## src/rtl/row_hamming_enc_tx.sv

```systemverilog
// row_hamming_enc_tx
//   Buffers 8-bit binary row addresses in a small FIFO, Gray-codes and
//   Hamming-encodes each into a 12-bit row code, and drives it onto the row
//   bus with a 4-phase valid/ack handshake. Supports one-shot single-bit
//   error injection, ack-timeout recovery and status counters.
// Ports:
//   clk, reset          single clock, synchronous active-high reset
//   row_in, row_we      row address and write strobe (ignored when full)
//   row_full            FIFO holds FIFO_DEPTH entries
//   inj_en, inj_bit     arm injection of bit inj_bit into the next code
//   code_out, code_valid, code_ack   row-bus 4-phase handshake
//   busy                FSM active or FIFO not empty
//   sent_cnt            acknowledged codes (wraps)
//   timeout_cnt         abandoned codes (saturates)
//   drop_cnt            refused writes (saturates)
module row_hamming_enc_tx #(
  parameter int unsigned FIFO_DEPTH  = 4,
  parameter int unsigned ACK_TIMEOUT = 255
) (
  input  logic        clk,
  input  logic        reset,
  input  logic [7:0]  row_in,
  input  logic        row_we,
  output logic        row_full,
  input  logic        inj_en,
  input  logic [3:0]  inj_bit,
  output logic [11:0] code_out,
  output logic        code_valid,
  input  logic        code_ack,
  output logic        busy,
  output logic [15:0] sent_cnt,
  output logic [7:0]  timeout_cnt,
  output logic [7:0]  drop_cnt
);

  localparam int unsigned AW = (FIFO_DEPTH > 1) ? $clog2(FIFO_DEPTH) : 1;
  localparam int unsigned CW = AW + 1;

  localparam logic [1:0] S_IDLE    = 2'd0;
  localparam logic [1:0] S_DRIVE   = 2'd1;
  localparam logic [1:0] S_RELEASE = 2'd2;

  logic [7:0]    mem_q [FIFO_DEPTH];
  logic [AW-1:0] wr_ptr_q, wr_ptr_d;
  logic [AW-1:0] rd_ptr_q, rd_ptr_d;
  logic [CW-1:0] count_q, count_d;
  logic [1:0]    state_q, state_d;
  logic [11:0]   code_q, code_d;
  logic          valid_q, valid_d;
  logic [7:0]    tmo_q, tmo_d;
  logic          inj_armed_q, inj_armed_d;
  logic [3:0]    inj_idx_q, inj_idx_d;
  logic [15:0]   sent_q, sent_d;
  logic [7:0]    tcnt_q, tcnt_d;
  logic [7:0]    drop_q, drop_d;
  logic          push, pop, full;
  logic [11:0]   enc;

  function automatic logic [11:0] encode(input logic [7:0] b);
    logic [7:0]  g;
    logic [11:0] c;
    g     = b ^ (b >> 1);
    c     = '0;
    c[2]  = g[0];
    c[4]  = g[1];
    c[5]  = g[2];
    c[11] = g[3];
    c[8]  = g[4];
    c[9]  = g[5];
    c[10] = g[6];
    c[6]  = g[7];
    c[0]  = c[2] ^ c[4] ^ c[6] ^ c[8] ^ c[10];
    c[1]  = c[2] ^ c[5] ^ c[6] ^ c[9] ^ c[10];
    c[3]  = c[4] ^ c[5] ^ c[6] ^ c[11];
    c[7]  = c[8] ^ c[9] ^ c[10] ^ c[11];
    return c;
  endfunction

  assign full = (count_q == CW'(FIFO_DEPTH));
  // A full FIFO refuses the write even if the FSM pops in the same cycle.
  assign push = row_we && !full;

  always_comb begin
    state_d     = state_q;
    code_d      = code_q;
    valid_d     = valid_q;
    tmo_d       = tmo_q;
    inj_armed_d = inj_armed_q;
    inj_idx_d   = inj_idx_q;
    sent_d      = sent_q;
    tcnt_d      = tcnt_q;
    drop_d      = drop_q;
    pop         = 1'b0;
    enc         = encode(mem_q[rd_ptr_q]);
    if (inj_armed_q && (inj_idx_q < 4'd12)) begin
      enc = enc ^ (12'd1 << inj_idx_q);
    end

    case (state_q)
      S_IDLE: begin
        if (count_q != '0) begin
          pop         = 1'b1;
          code_d      = enc;
          valid_d     = 1'b1;
          tmo_d       = '0;
          inj_armed_d = 1'b0;
          state_d     = S_DRIVE;
        end
      end
      S_DRIVE: begin
        if (code_ack) begin
          valid_d = 1'b0;
          sent_d  = sent_q + 16'd1;
          state_d = S_RELEASE;
        end else if (tmo_q == 8'(ACK_TIMEOUT - 1)) begin
          valid_d = 1'b0;
          if (tcnt_q != 8'hFF) tcnt_d = tcnt_q + 8'd1;
          state_d = S_RELEASE;
        end else begin
          tmo_d = tmo_q + 8'd1;
        end
      end
      S_RELEASE: begin
        if (!code_ack) state_d = S_IDLE;
      end
      default: state_d = S_IDLE;
    endcase

    // A pulse on the load cycle arms for the following load, not this one.
    if (inj_en) begin
      inj_armed_d = 1'b1;
      inj_idx_d   = inj_bit;
    end

    if (row_we && full && (drop_q != 8'hFF)) drop_d = drop_q + 8'd1;

    wr_ptr_d = push ? wr_ptr_q + 1'b1 : wr_ptr_q;
    rd_ptr_d = pop  ? rd_ptr_q + 1'b1 : rd_ptr_q;
    count_d  = count_q;
    if (push && !pop)      count_d = count_q + 1'b1;
    else if (!push && pop) count_d = count_q - 1'b1;
  end

  always_ff @(posedge clk) begin
    if (push) mem_q[wr_ptr_q] <= row_in;
  end

  always_ff @(posedge clk) begin
    if (reset) begin
      wr_ptr_q    <= '0;
      rd_ptr_q    <= '0;
      count_q     <= '0;
      state_q     <= S_IDLE;
      code_q      <= '0;
      valid_q     <= 1'b0;
      tmo_q       <= '0;
      inj_armed_q <= 1'b0;
      inj_idx_q   <= '0;
      sent_q      <= '0;
      tcnt_q      <= '0;
      drop_q      <= '0;
    end else begin
      wr_ptr_q    <= wr_ptr_d;
      rd_ptr_q    <= rd_ptr_d;
      count_q     <= count_d;
      state_q     <= state_d;
      code_q      <= code_d;
      valid_q     <= valid_d;
      tmo_q       <= tmo_d;
      inj_armed_q <= inj_armed_d;
      inj_idx_q   <= inj_idx_d;
      sent_q      <= sent_d;
      tcnt_q      <= tcnt_d;
      drop_q      <= drop_d;
    end
  end

  assign row_full    = full;
  assign code_out    = code_q;
  assign code_valid  = valid_q;
  assign busy        = (state_q != S_IDLE) || (count_q != '0);
  assign sent_cnt    = sent_q;
  assign timeout_cnt = tcnt_q;
  assign drop_cnt    = drop_q;

endmodule

```

## config.mk

```make
export PLATFORM = ihp-sg13g2
export DESIGN_NAME = row_hamming_enc_tx
export DESIGN_NICKNAME = d
export VERILOG_FILES = /design/src/rtl/row_hamming_enc_tx.sv
export SDC_FILE = /design/constraint.sdc
export NUM_CORES = 1
export LEC_CHECK = 0
export BUFFER_PORTS_ARGS = -buffer_cell sg13g2_buf_2
export CORE_MARGIN = 20
export CORE_UTILIZATION = 40
export CTS_CLUSTER_SIZE = 7
export DETAILED_ROUTE_END_ITERATION = 6
export MAX_ROUTING_LAYER = Metal4
export REMOVE_ABC_BUFFERS = 1
export SYNTH_ARGS = -nofsm -noshare
export SYNTH_HDL_FRONTEND = slang
export SYNTH_SLANG_ARGS = --single-unit
export TNS_END_PERCENT = 30
```

## constraint.sdc

```tcl
create_clock -name clk -period 2.8 [get_ports clk]
set_clock_uncertainty 0.2 [all_clocks]
set_input_delay 0.28 -clock clk [delete_from_list [all_inputs] [get_ports clk]]
set_output_delay 0.28 -clock clk [all_outputs]
set_load 0.03 [all_outputs]
```

==> results of run 1 <==
## layer usage
layer	part of all wire (%)	wire [µm]	vias to the layer above	GRT usage, %
Metal3	44	6460	34	8.92
Metal4	0.78	115	0	0
Metal1	-	-	1934	-
Metal5	0	0	-	-
Metal2	55	8130	1485	14.2
## Yosys cell counts (9+ instances only)
| library cell | number |
|---|---|
| dfrbpq_1 | 101 |
| nor2_1 | 54 |
| nand2_1 | 41 |
| xnor2_1 | 41 |
| mux2_1 | 34 |
| a21oi_1 | 25 |
| xor2_1 | 24 |
| nor3_1 | 19 |
| buf_1 | 18 |
| nand3_1 | 16 |
| nand2b_1 | 14 |
| inv_1 | 9 |
## metrics by stage
stage | worst slack (ps) | instance area [µm²] | utilization, %
after CTS | 1150 | 11300 | 51.0
final | 1180 | 11300 | 51.0
after global routing | 1030 | 11300 | 51.0
after global placement | 1110 | 10200 | 46.3
after detailed placement | 1100 | 10200 | 46.3
after floorplan | 1150 | 9540 | -
## power groups by stage
stage,clock network (W),logic [W],registers [W]
3_5_place_dp,0,0.000971,0.00248
3_3_place_gp,0,0.000957,0.00248
5_1_grt,0.00137,0.00108,0.00249
6_report,0.00129,0.000974,0.00246
2_1_floorplan,0,0.000652,0.00251
4_1_cts,0.00132,0.000989,0.00247
## registers in the layout (all words and copies together), names as in the netlist, named ones only
register	count
state_q	2
sent_cnt	16
code_out	12
inj_idx_q	4
code_valid	1
count_q	3
timeout_cnt	8
drop_cnt	8
mem_q	32
tmo_q	8
inj_armed_q	1
wr_ptr_q	2
rd_ptr_q	2
## area by class of cell
class                      instances  share of cell area, %
sequential                       101                   43.8
multi-input combinational        328                   33.8
clock inverter                    11                  0.530
clock buffer                      17                   6.64
tie                              101                   6.49
inverter                           9                  0.434
timing repair buffer              96                   8.31
## worst max-delay path by stage
stage | endpoint | slack, ps
4_1_cts | mem_q[3][5] | 1150
3_3_place_gp | sent_cnt[11] | 1110
5_1_grt | mem_q[3][6] | 1030
3_5_place_dp | sent_cnt[11] | 1100
6_report | code_out[1] | 1180
2_1_floorplan | mem_q[0][0] | 1150
## logic make-up after synthesis
| kind of cell | synth area share, % |
|---|---|
| AO/OA/AOI/OAI | 3.47 |
| other | 0.0798 |
| multiplexers | 10.1 |
| buffers and inverters | 3.63 |
| AND/OR/NAND/NOR | 17.9 |
| flip-flops | 54.4 |
| XOR/XNOR | 10.4 |
==> flow_summary.toml, run 1 <==
[clock_tree]
cts_setup_buffers = 0
clk_pin_slew_ps = 30
clk_latency_ps = 300
clock_sinks = 101
hold_buffers = 14
cts_inserted_buffers = 17
clk_path_buf_depth = 2
cts_root_buf = "buf_8"
cts_resized = 0
cts_tree = "done"
cts_max_level = 4

[placement]
placed_cells = 621
dpl.hpwl_mm = 11.1
portBuffers = 63
gp_congestion = 0.609

[sta]
period_share_pct = 57.7
rsz0062_at_grt = "no"
fmax_mhz = 619
relSlewSlack_pct = 77.2
setup_viol = 0
tightest_slew_ps = 571
hold_violations = 0
whs_ps = 18.0
period_needed_ps = 1620
drv_fanout = 1
maxSlewViolCount = 0
fin_tns_setup_ps = 0

[final_layout]
finalNetCount = 671
layout_common_cells = "dfrbpq_1, tiehi, buf_2, nor2_1"
multi_input_area_mm2 = 0.00381
final-seq-area_mm2 = 0.00495
final_layout_size_suffix_gt1_share_pct = 13.6
instances_no_fill = 663
syn2layout_area_growth_pct = 24.1
fill_cells = 1239
antenna_cells = 0

[global_route]
antenna_found_initial = 0
grt_max_degree = 17
grt_overflow = 0
grt_first_pass_wirelength_mm = 23.7
globalRouteTotalUtil_pct = 7.82
grt_pass1_vias = 3724

[synthesis]
syn_area_per_cell_um2 = 19.5
synth_top_area_share_pct = 54.4
synthCells = 467
syn_area_mm2 = 0.00910
ys_seq_area_share_pct = 54.4
yosys_warnings = 1
ys_top_cells_by_area = "dfrbpq_1, mux2_1, xnor2_1, nor2_1, xor2_1"
ys_seq_elements = 101
synth_top_cell_by_area = "dfrbpq_1"
synth_ff_type = "dfrbpq_1"
synthDistinctLibCells = 35

[worst_setup_path]
critPathMaxFanout = 8
cp_num_buf_inv = 0
worstSetupEndpointType = "register"
cp_data_required_time_ps = 2780
cp-start-kind = "register"
max_stage_delay_ps = 430
reg2reg_slack_ps = 1180
cp_data_arrival_time_ps = 1600
crit_top_cell = "xnor2_1"
reg2regPathDepth = 5
slowest_stage = "dfrbpq_1"
crit_chain = "mux4_1 > xnor2_1 > xnor2_1 > xnor2_1 > a21oi_1"
crit_cells = 5
r2r-end = "code_out[1]"
criticalPathCategory = "reg2reg"
cp_top_family = "flip-flops"

[power]
power.density_mw_per_mm2 = 419
p_seq_share_pct = 52.0
power_leakage_nw = 744
power_frac_clock_pct = 27.4
internal-power_w = 0.00366
comb_power_share_pct = 20.6
p_sw_share_pct = 22.5
p_sw_w = 0.00107
ir_drop_mv = 4.65
power_w = 0.00473

[flow_run]
drv_cap = 0

[floorplan]
start_util_pct = 41.1
die_h_um = 191
io_pins = 64
tap_cells = 0
core_mm2 = 0.0221
rows = 39
die_width_um = 191
die_area_mm2 = 0.0364

[min_path]
holdCritStartpoint = "row_in[6]"
hold-path-cell-count = 2
hold_class = "in2reg"
worstHoldEndpoint = "mem_q[3][6]"

[detailed_routing]
vias_per_cell = 5.21
post-route-drc-count = 0
wirelength_mm = 14.7
routedWlPerCell_um = 22.2
dr.pass1.iters = 5
route.vias.total = 3453
antenna_left = 0
drt_iter0_markers = 190

[run_status]
status = "finished, violations left"
violations = "max-fanout violations"
Note: power is estimated with default switching activity, not from simulation.
==> run 2, diff against run 1 <==
--- a/config.mk
+++ b/config.mk
@@ -5,6 +5,7 @@
 export SDC_FILE = /design/constraint.sdc
 export NUM_CORES = 1
 export LEC_CHECK = 0
+export ABC_AREA = 1
 export BUFFER_PORTS_ARGS = -buffer_cell sg13g2_buf_2
 export CORE_MARGIN = 20
 export CORE_UTILIZATION = 40
==> constraint.sdc (replaced) <==
create_clock -name clk -period 1.3 [get_ports clk]
set_clock_uncertainty 0.2 [all_clocks]
set_input_delay 0.13 -clock clk [delete_from_list [all_inputs] [get_ports clk]]
set_output_delay 0.13 -clock clk [all_outputs]
set_load 0.03 [all_outputs]
==> flow_summary.toml, run 2 <==
[synthesis]
synth_top_area_share_pct = 56.0
yosysMostFrequentCell = "dfrbpq_1"
synthCells = 564
yosys_warnings = 1
synth_top_cell_by_area = "dfrbpq_1"
ys_seq_area_share_pct = 56.0
ys_seq_elements = 101
synth_ff_type = "dfrbpq_1"
syn_area_mm2 = 0.00884
syn_area_per_cell_um2 = 15.7
ys_top_cells_by_area = "dfrbpq_1, o21ai_1, nand2_1, nor2_1, a21oi_1"
synthDistinctLibCells = 25
ys_top_cells_by_count = "dfrbpq_1, nand2_1, inv_1"

[final_layout]
antenna_cells = 0
largest_reg_flops = 32
fill_cells = 1131
final_cell_area_mm2 = 0.0131
postLayoutCoreUtil_pct = 61.3
layout_commonest_cell = "buf_1"
syn2layout_area_growth_pct = 47.7
layout_common_cells = "buf_1, tiehi, dfrbpq_1, buf_2, inv_1"
instances_no_fill = 918
finalNetCount = 926
top_register = "mem_q"
final_layout_size_suffix_gt1_share_pct = 24.7

[placement]
placed_cells = 843
place_area_mm2 = 0.0112
gp_congestion = 0.621
dp_slack_ps = -290
dpl.hpwl_mm = 12.9
portBuffers = 63

[min_path]
hold_class = "in2reg"

[detailed_routing]
antenna_left = 0
route.layer.metal2.wl_mm = 10.2
wl_metal4_um = 399
drt_iter0_markers = 168
wl_metal3_mm = 7.19
routedWlPerCell_um = 19.4
wirelength_mm = 17.8
dr.pass1.iters = 4
post-route-drc-count = 0
vias_per_cell = 4.94
route.vias.total = 4539

[clock_tree]
clk_latency_ps = 300
clk_path_buf_depth = 2
cts_root_buf = "buf_8"
cts_max_level = 4
clk_pin_slew_ps = 30
cts_inserted_buffers = 17
cts_tree = "done"
clock_sinks = 101

[sta]
relSlewSlack_pct = 90.8
setup_viol = 53
fin_ws_ps = -306
period_share_pct = 124
period_needed_ps = 1610
maxSlewViolCount = 0
hold_violations = 0
rsz0062_at_grt = "yes"
fmax_mhz = 623
drv_fanout = 1
tightest_slew_ps = 230

[worst_setup_path]
worstSetupEndpointType = "register"
cp_data_required_time_ps = 1280
criticalPathCategory = "reg2reg"
cp-endpoint = "sent_cnt[14]"
r2r-start = "state_q[1]"
reg2regPathDepth = 11
reg2reg_slack_ps = -310
critPathMaxFanout = 4
critPathLaunch = "state_q[1]"
cp_data_arrival_time_ps = 1590
cp-start-kind = "register"
r2r-end = "sent_cnt[14]"

[run_status]
status = "finished, violations left"
violations = "max-fanout violations, negative setup slack"

[global_route]
antenna_found_initial = 0
grt_max_degree = 17
grt_overflow = 0
grt_first_pass_wirelength_mm = 28.7
grt_pass1_vias = 4795
globalRouteTotalUtil_pct = 9.37

[power]
power.density_mw_per_mm2 = 885
power_leakage_nw = 601
ir_drop_mv = 17.7
power_w = 0.0116

[floorplan]
io_pins = 64
die_area_mm2 = 0.0356
tap_cells = 0
start_util_pct = 41.5
core_mm2 = 0.0213
die_width_um = 189
rows = 38
die_h_um = 189

[flow_run]
drv_cap = 0
-- run 2: changes by cell type after synthesis, sizes merged, moves of 12 or more --
cell    change
inv        +62
o21ai      +60
nand2      +36
mux2       -30
xor2       -24
nor3       +22
a21oi      +21
xnor2      -13
nand2b     -12
-- run 2: worst min path at each step --
stage / start / endpoint / slack (ps) / cells past startpoint
global placement: mem_q[3][7] / mem_q[3][7] / 80 / 2
detailed placement: mem_q[3][1] / mem_q[3][1] / 80 / 2
floorplan: reset / code_valid / -20 / 1
global route: code_ack / sent_cnt[3] / 60 / 7
CTS: code_ack / tmo_q[7] / 10 / 6
finish: row_we / wr_ptr_q[1] / 40 / 6
-- run 2: metal layers --
metal	global-route usage, %	vias up	share of wire [%]
Metal5	-	-	0
Metal3	10.3	76	40
Metal2	17.5	1959	57
Metal4	0.0499	0	2.2
Metal1	-	2504	-
-- run 2: final cells by class --
| cell class | count | area [µm²] | share of cell area (%) |
|---|---|---|---|
| Tie cell | 101 | 733 | 5.62 |
| Sequential cell | 101 | 4960 | 38.0 |
| Inverter | 71 | 412 | 3.15 |
| Clock inverter | 11 | 59.9 | 0.459 |
| Multi-Input combinational cell | 371 | 3710 | 28.4 |
| Timing Repair Buffer | 246 | 2430 | 18.6 |
| Clock buffer | 17 | 749 | 5.74 |
-- run 2: kinds of logic after synthesis --
family | synth area share [%]
simple gates | 20.7
mux | 0.821
xor+xnor | 4.60
other cells | 0.0821
buf+inv | 6.14
flops | 56.0
compound gates | 11.7
-- run 2: repair_timing --
item                                   4_1_cts  5_1_grt
hold buffers                                16        0
endpoints found under the hold margin       51        0
setup buffers                               25       15
setup endpoints to repair                   78       78
gates resized for setup                     73       56
gates cloned                                 0        0
pin swaps                                   19       26
-- run 2: critical path: stages, from the launching register on --
cell and delay (ps):
dfrbpq_2 190, inv_4 30, nand3_1 90, nor2_2 80
nand4_1 160, nor3_2 110, nand4_1 160, buf_1 120
nor3_2 130, buf_1 110, o21ai_1 60, nor2b_1 50
-- run 2: stage by stage --
stage	hold slack, ps	setup TNS [ps]
global route	58.2	-12200
finish	40.7	-7500
global placement	77.7	-4680
floorplan	-17.3	-13040
detailed placement	81.1	-7250
CTS	10.9	-5840
-- run 2: power by group --
part	internal [W]	switching (W)
clock	0.00187	0.000927
combinational	0.00182	0.00175
sequential	0.00498	0.000213
total	0.00867	0.00289
==> run 3, diff against run 2 <==
--- a/config.mk
+++ b/config.mk
@@ -5,7 +5,6 @@
 export SDC_FILE = /design/constraint.sdc
 export NUM_CORES = 1
 export LEC_CHECK = 0
-export ABC_AREA = 1
 export BUFFER_PORTS_ARGS = -buffer_cell sg13g2_buf_2
 export CORE_MARGIN = 20
 export CORE_UTILIZATION = 40
==> constraint.sdc (replaced) <==
create_clock -name clk -period 1.84 [get_ports clk]
set_clock_uncertainty 0.2 [all_clocks]
set_input_delay 0.184 -clock clk [delete_from_list [all_inputs] [get_ports clk]]
set_output_delay 0.184 -clock clk [all_outputs]
set_load 0.03 [all_outputs]
==> flow_summary.toml, run 3 (synthesis results as in run 1) <==
[run_status]
status = "finished, violations left"
violations = "max-fanout violations"

[placement]
portBuffers = 63
gp_congestion = 0.611
dp_slack_ps = 260
dpl.hpwl_mm = 11.1
placed_cells = 625

[sta]
setup_viol = 0
fin_ws_ps = 205
relSlewSlack_pct = 78.1
rsz0062_at_grt = "no"
fmax_mhz = 612
fin_tns_setup_ps = 0
hold_violations = 0
period_needed_ps = 1640
tightest_slew_ps = 548
whs_ps = 42.3
period_share_pct = 88.9
drv_fanout = 1
maxSlewViolCount = 0

[min_path]
hold_class = "in2reg"

[detailed_routing]
routedWlPerCell_um = 21.6
wirelength_mm = 14.5
dr.pass1.iters = 4
drt_iter0_markers = 151
route.vias.total = 3473
antenna_left = 0
post-route-drc-count = 0
vias_per_cell = 5.17

[global_route]
grt_max_degree = 17
antenna_found_initial = 0
grt_first_pass_wirelength_mm = 23.1
globalRouteTotalUtil_pct = 7.63
grt_pass1_vias = 3767
grt_overflow = 0

[worst_setup_path]
cp_data_arrival_time_ps = 1610
max_stage_delay_ps = 350
cp_top_family = "simple AND/OR/NAND/NOR gates"
r2r-start = "count_q[0]"
cp-endpoint = "sent_cnt[12]"
critPathLaunch = "code_ack"
r2r-end = "mem_q[2][3]"
reg2reg_slack_ps = 260
crit_cells = 9
crit_chain = "dlygate4sd3_1 > buf_2 > nand2_2 > nor4_2 > and4_1 > buf_1 > nand2_1 > xor2_1 > nor2_1"
critPathMaxFanout = 8
cp-start-kind = "primary input"
worstSetupEndpointType = "register"
cp_num_buf_inv = 3
reg2regPathDepth = 4
cp_data_required_time_ps = 1820
slowest_stage = "dlygate4sd3_1"
criticalPathCategory = "in2reg"

[floorplan]
core_mm2 = 0.0221
rows = 39
tap_cells = 0
start_util_pct = 41.1
io_pins = 64
die_area_mm2 = 0.0364
die_h_um = 191
die_width_um = 191

[power]
ir_drop_mv = 18.7
power.density_mw_per_mm2 = 633
power_leakage_nw = 738

[final_layout]
instances_no_fill = 672
largest_reg_flops = 32
finalNetCount = 680
syn2layout_area_growth_pct = 25.4
final_layout_size_suffix_gt1_share_pct = 13.7
postLayoutCoreUtil_pct = 51.5
top_register = "mem_q"
layout_common_cells = "dfrbpq_1, tiehi, buf_2, nor2_1"
antenna_cells = 0

[clock_tree]
clock_sinks = 101
cts_max_level = 4
cts_inserted_buffers = 17
cts_resized = 0
clk_pin_slew_ps = 30
cts_root_buf = "buf_8"
cts_tree = "done"
clk_path_buf_depth = 2
clk_latency_ps = 300

[flow_run]
drv_cap = 0
-- run 3: layout make-up --
type	count	area (µm²)
timing repair buffer	105	1050
sequential	101	4950
clock buffer	17	749
tie	101	733
inverter	9	49.0
multi-input combinational	328	3810
fill	1232	10700
clock inverter	11	59.9
-- run 3: where the power goes --
part | internal [W] | total (W) | switching (W)
sequential | 0.00354 | 0.00373 | 0.000191
clock | 0.00132 | 0.00197 | 0.000652
combinational | 0.000731 | 0.00152 | 0.000785
-- run 3: routing by layer --
metal   track usage, %  wire length, µm  part of all wire (%)
Metal2            13.9             8040                    55
Metal3            8.71             6360                    44
Metal4               0              122                  0.84
Metal5               -                0                     0
-- run 3: timing repair --
action | 4_1_cts | 5_1_grt
setup buffers | 0 | 0
hold buffers | 19 | 0
hold endpoints to repair | 44 | 0
-- run 3: how the worst min path moves through the flow --
stage                           start           end  slack (ps)  depth (start not counted)
after global placement    code_out[8]   code_out[8]          80                          2
after floorplan                 reset  code_out[10]          40                          1
after CTS                      row_we   wr_ptr_q[0]          20                          5
after global routing           row_we   wr_ptr_q[0]          40                          5
after detailed placement  code_out[5]   code_out[5]          90                          2
final                          row_we   wr_ptr_q[0]          40                          5
-- run 3: worst register-to-register path, stage by stage, from the launching register on --
cell and delay, ps:
dfrbpq_1 260, nor2_1 110, a21oi_2 160, nand3b_1 500
mux2_1 240
-- run 3: metrics by stage --
step           total power (W)  cell area, µm²
4_1_cts                0.00728           11400
3_5_place_dp           0.00526           10300
2_1_floorplan          0.00481            9540
6_report               0.00722           11400
3_3_place_gp           0.00523           10300
5_1_grt                0.00751           11400
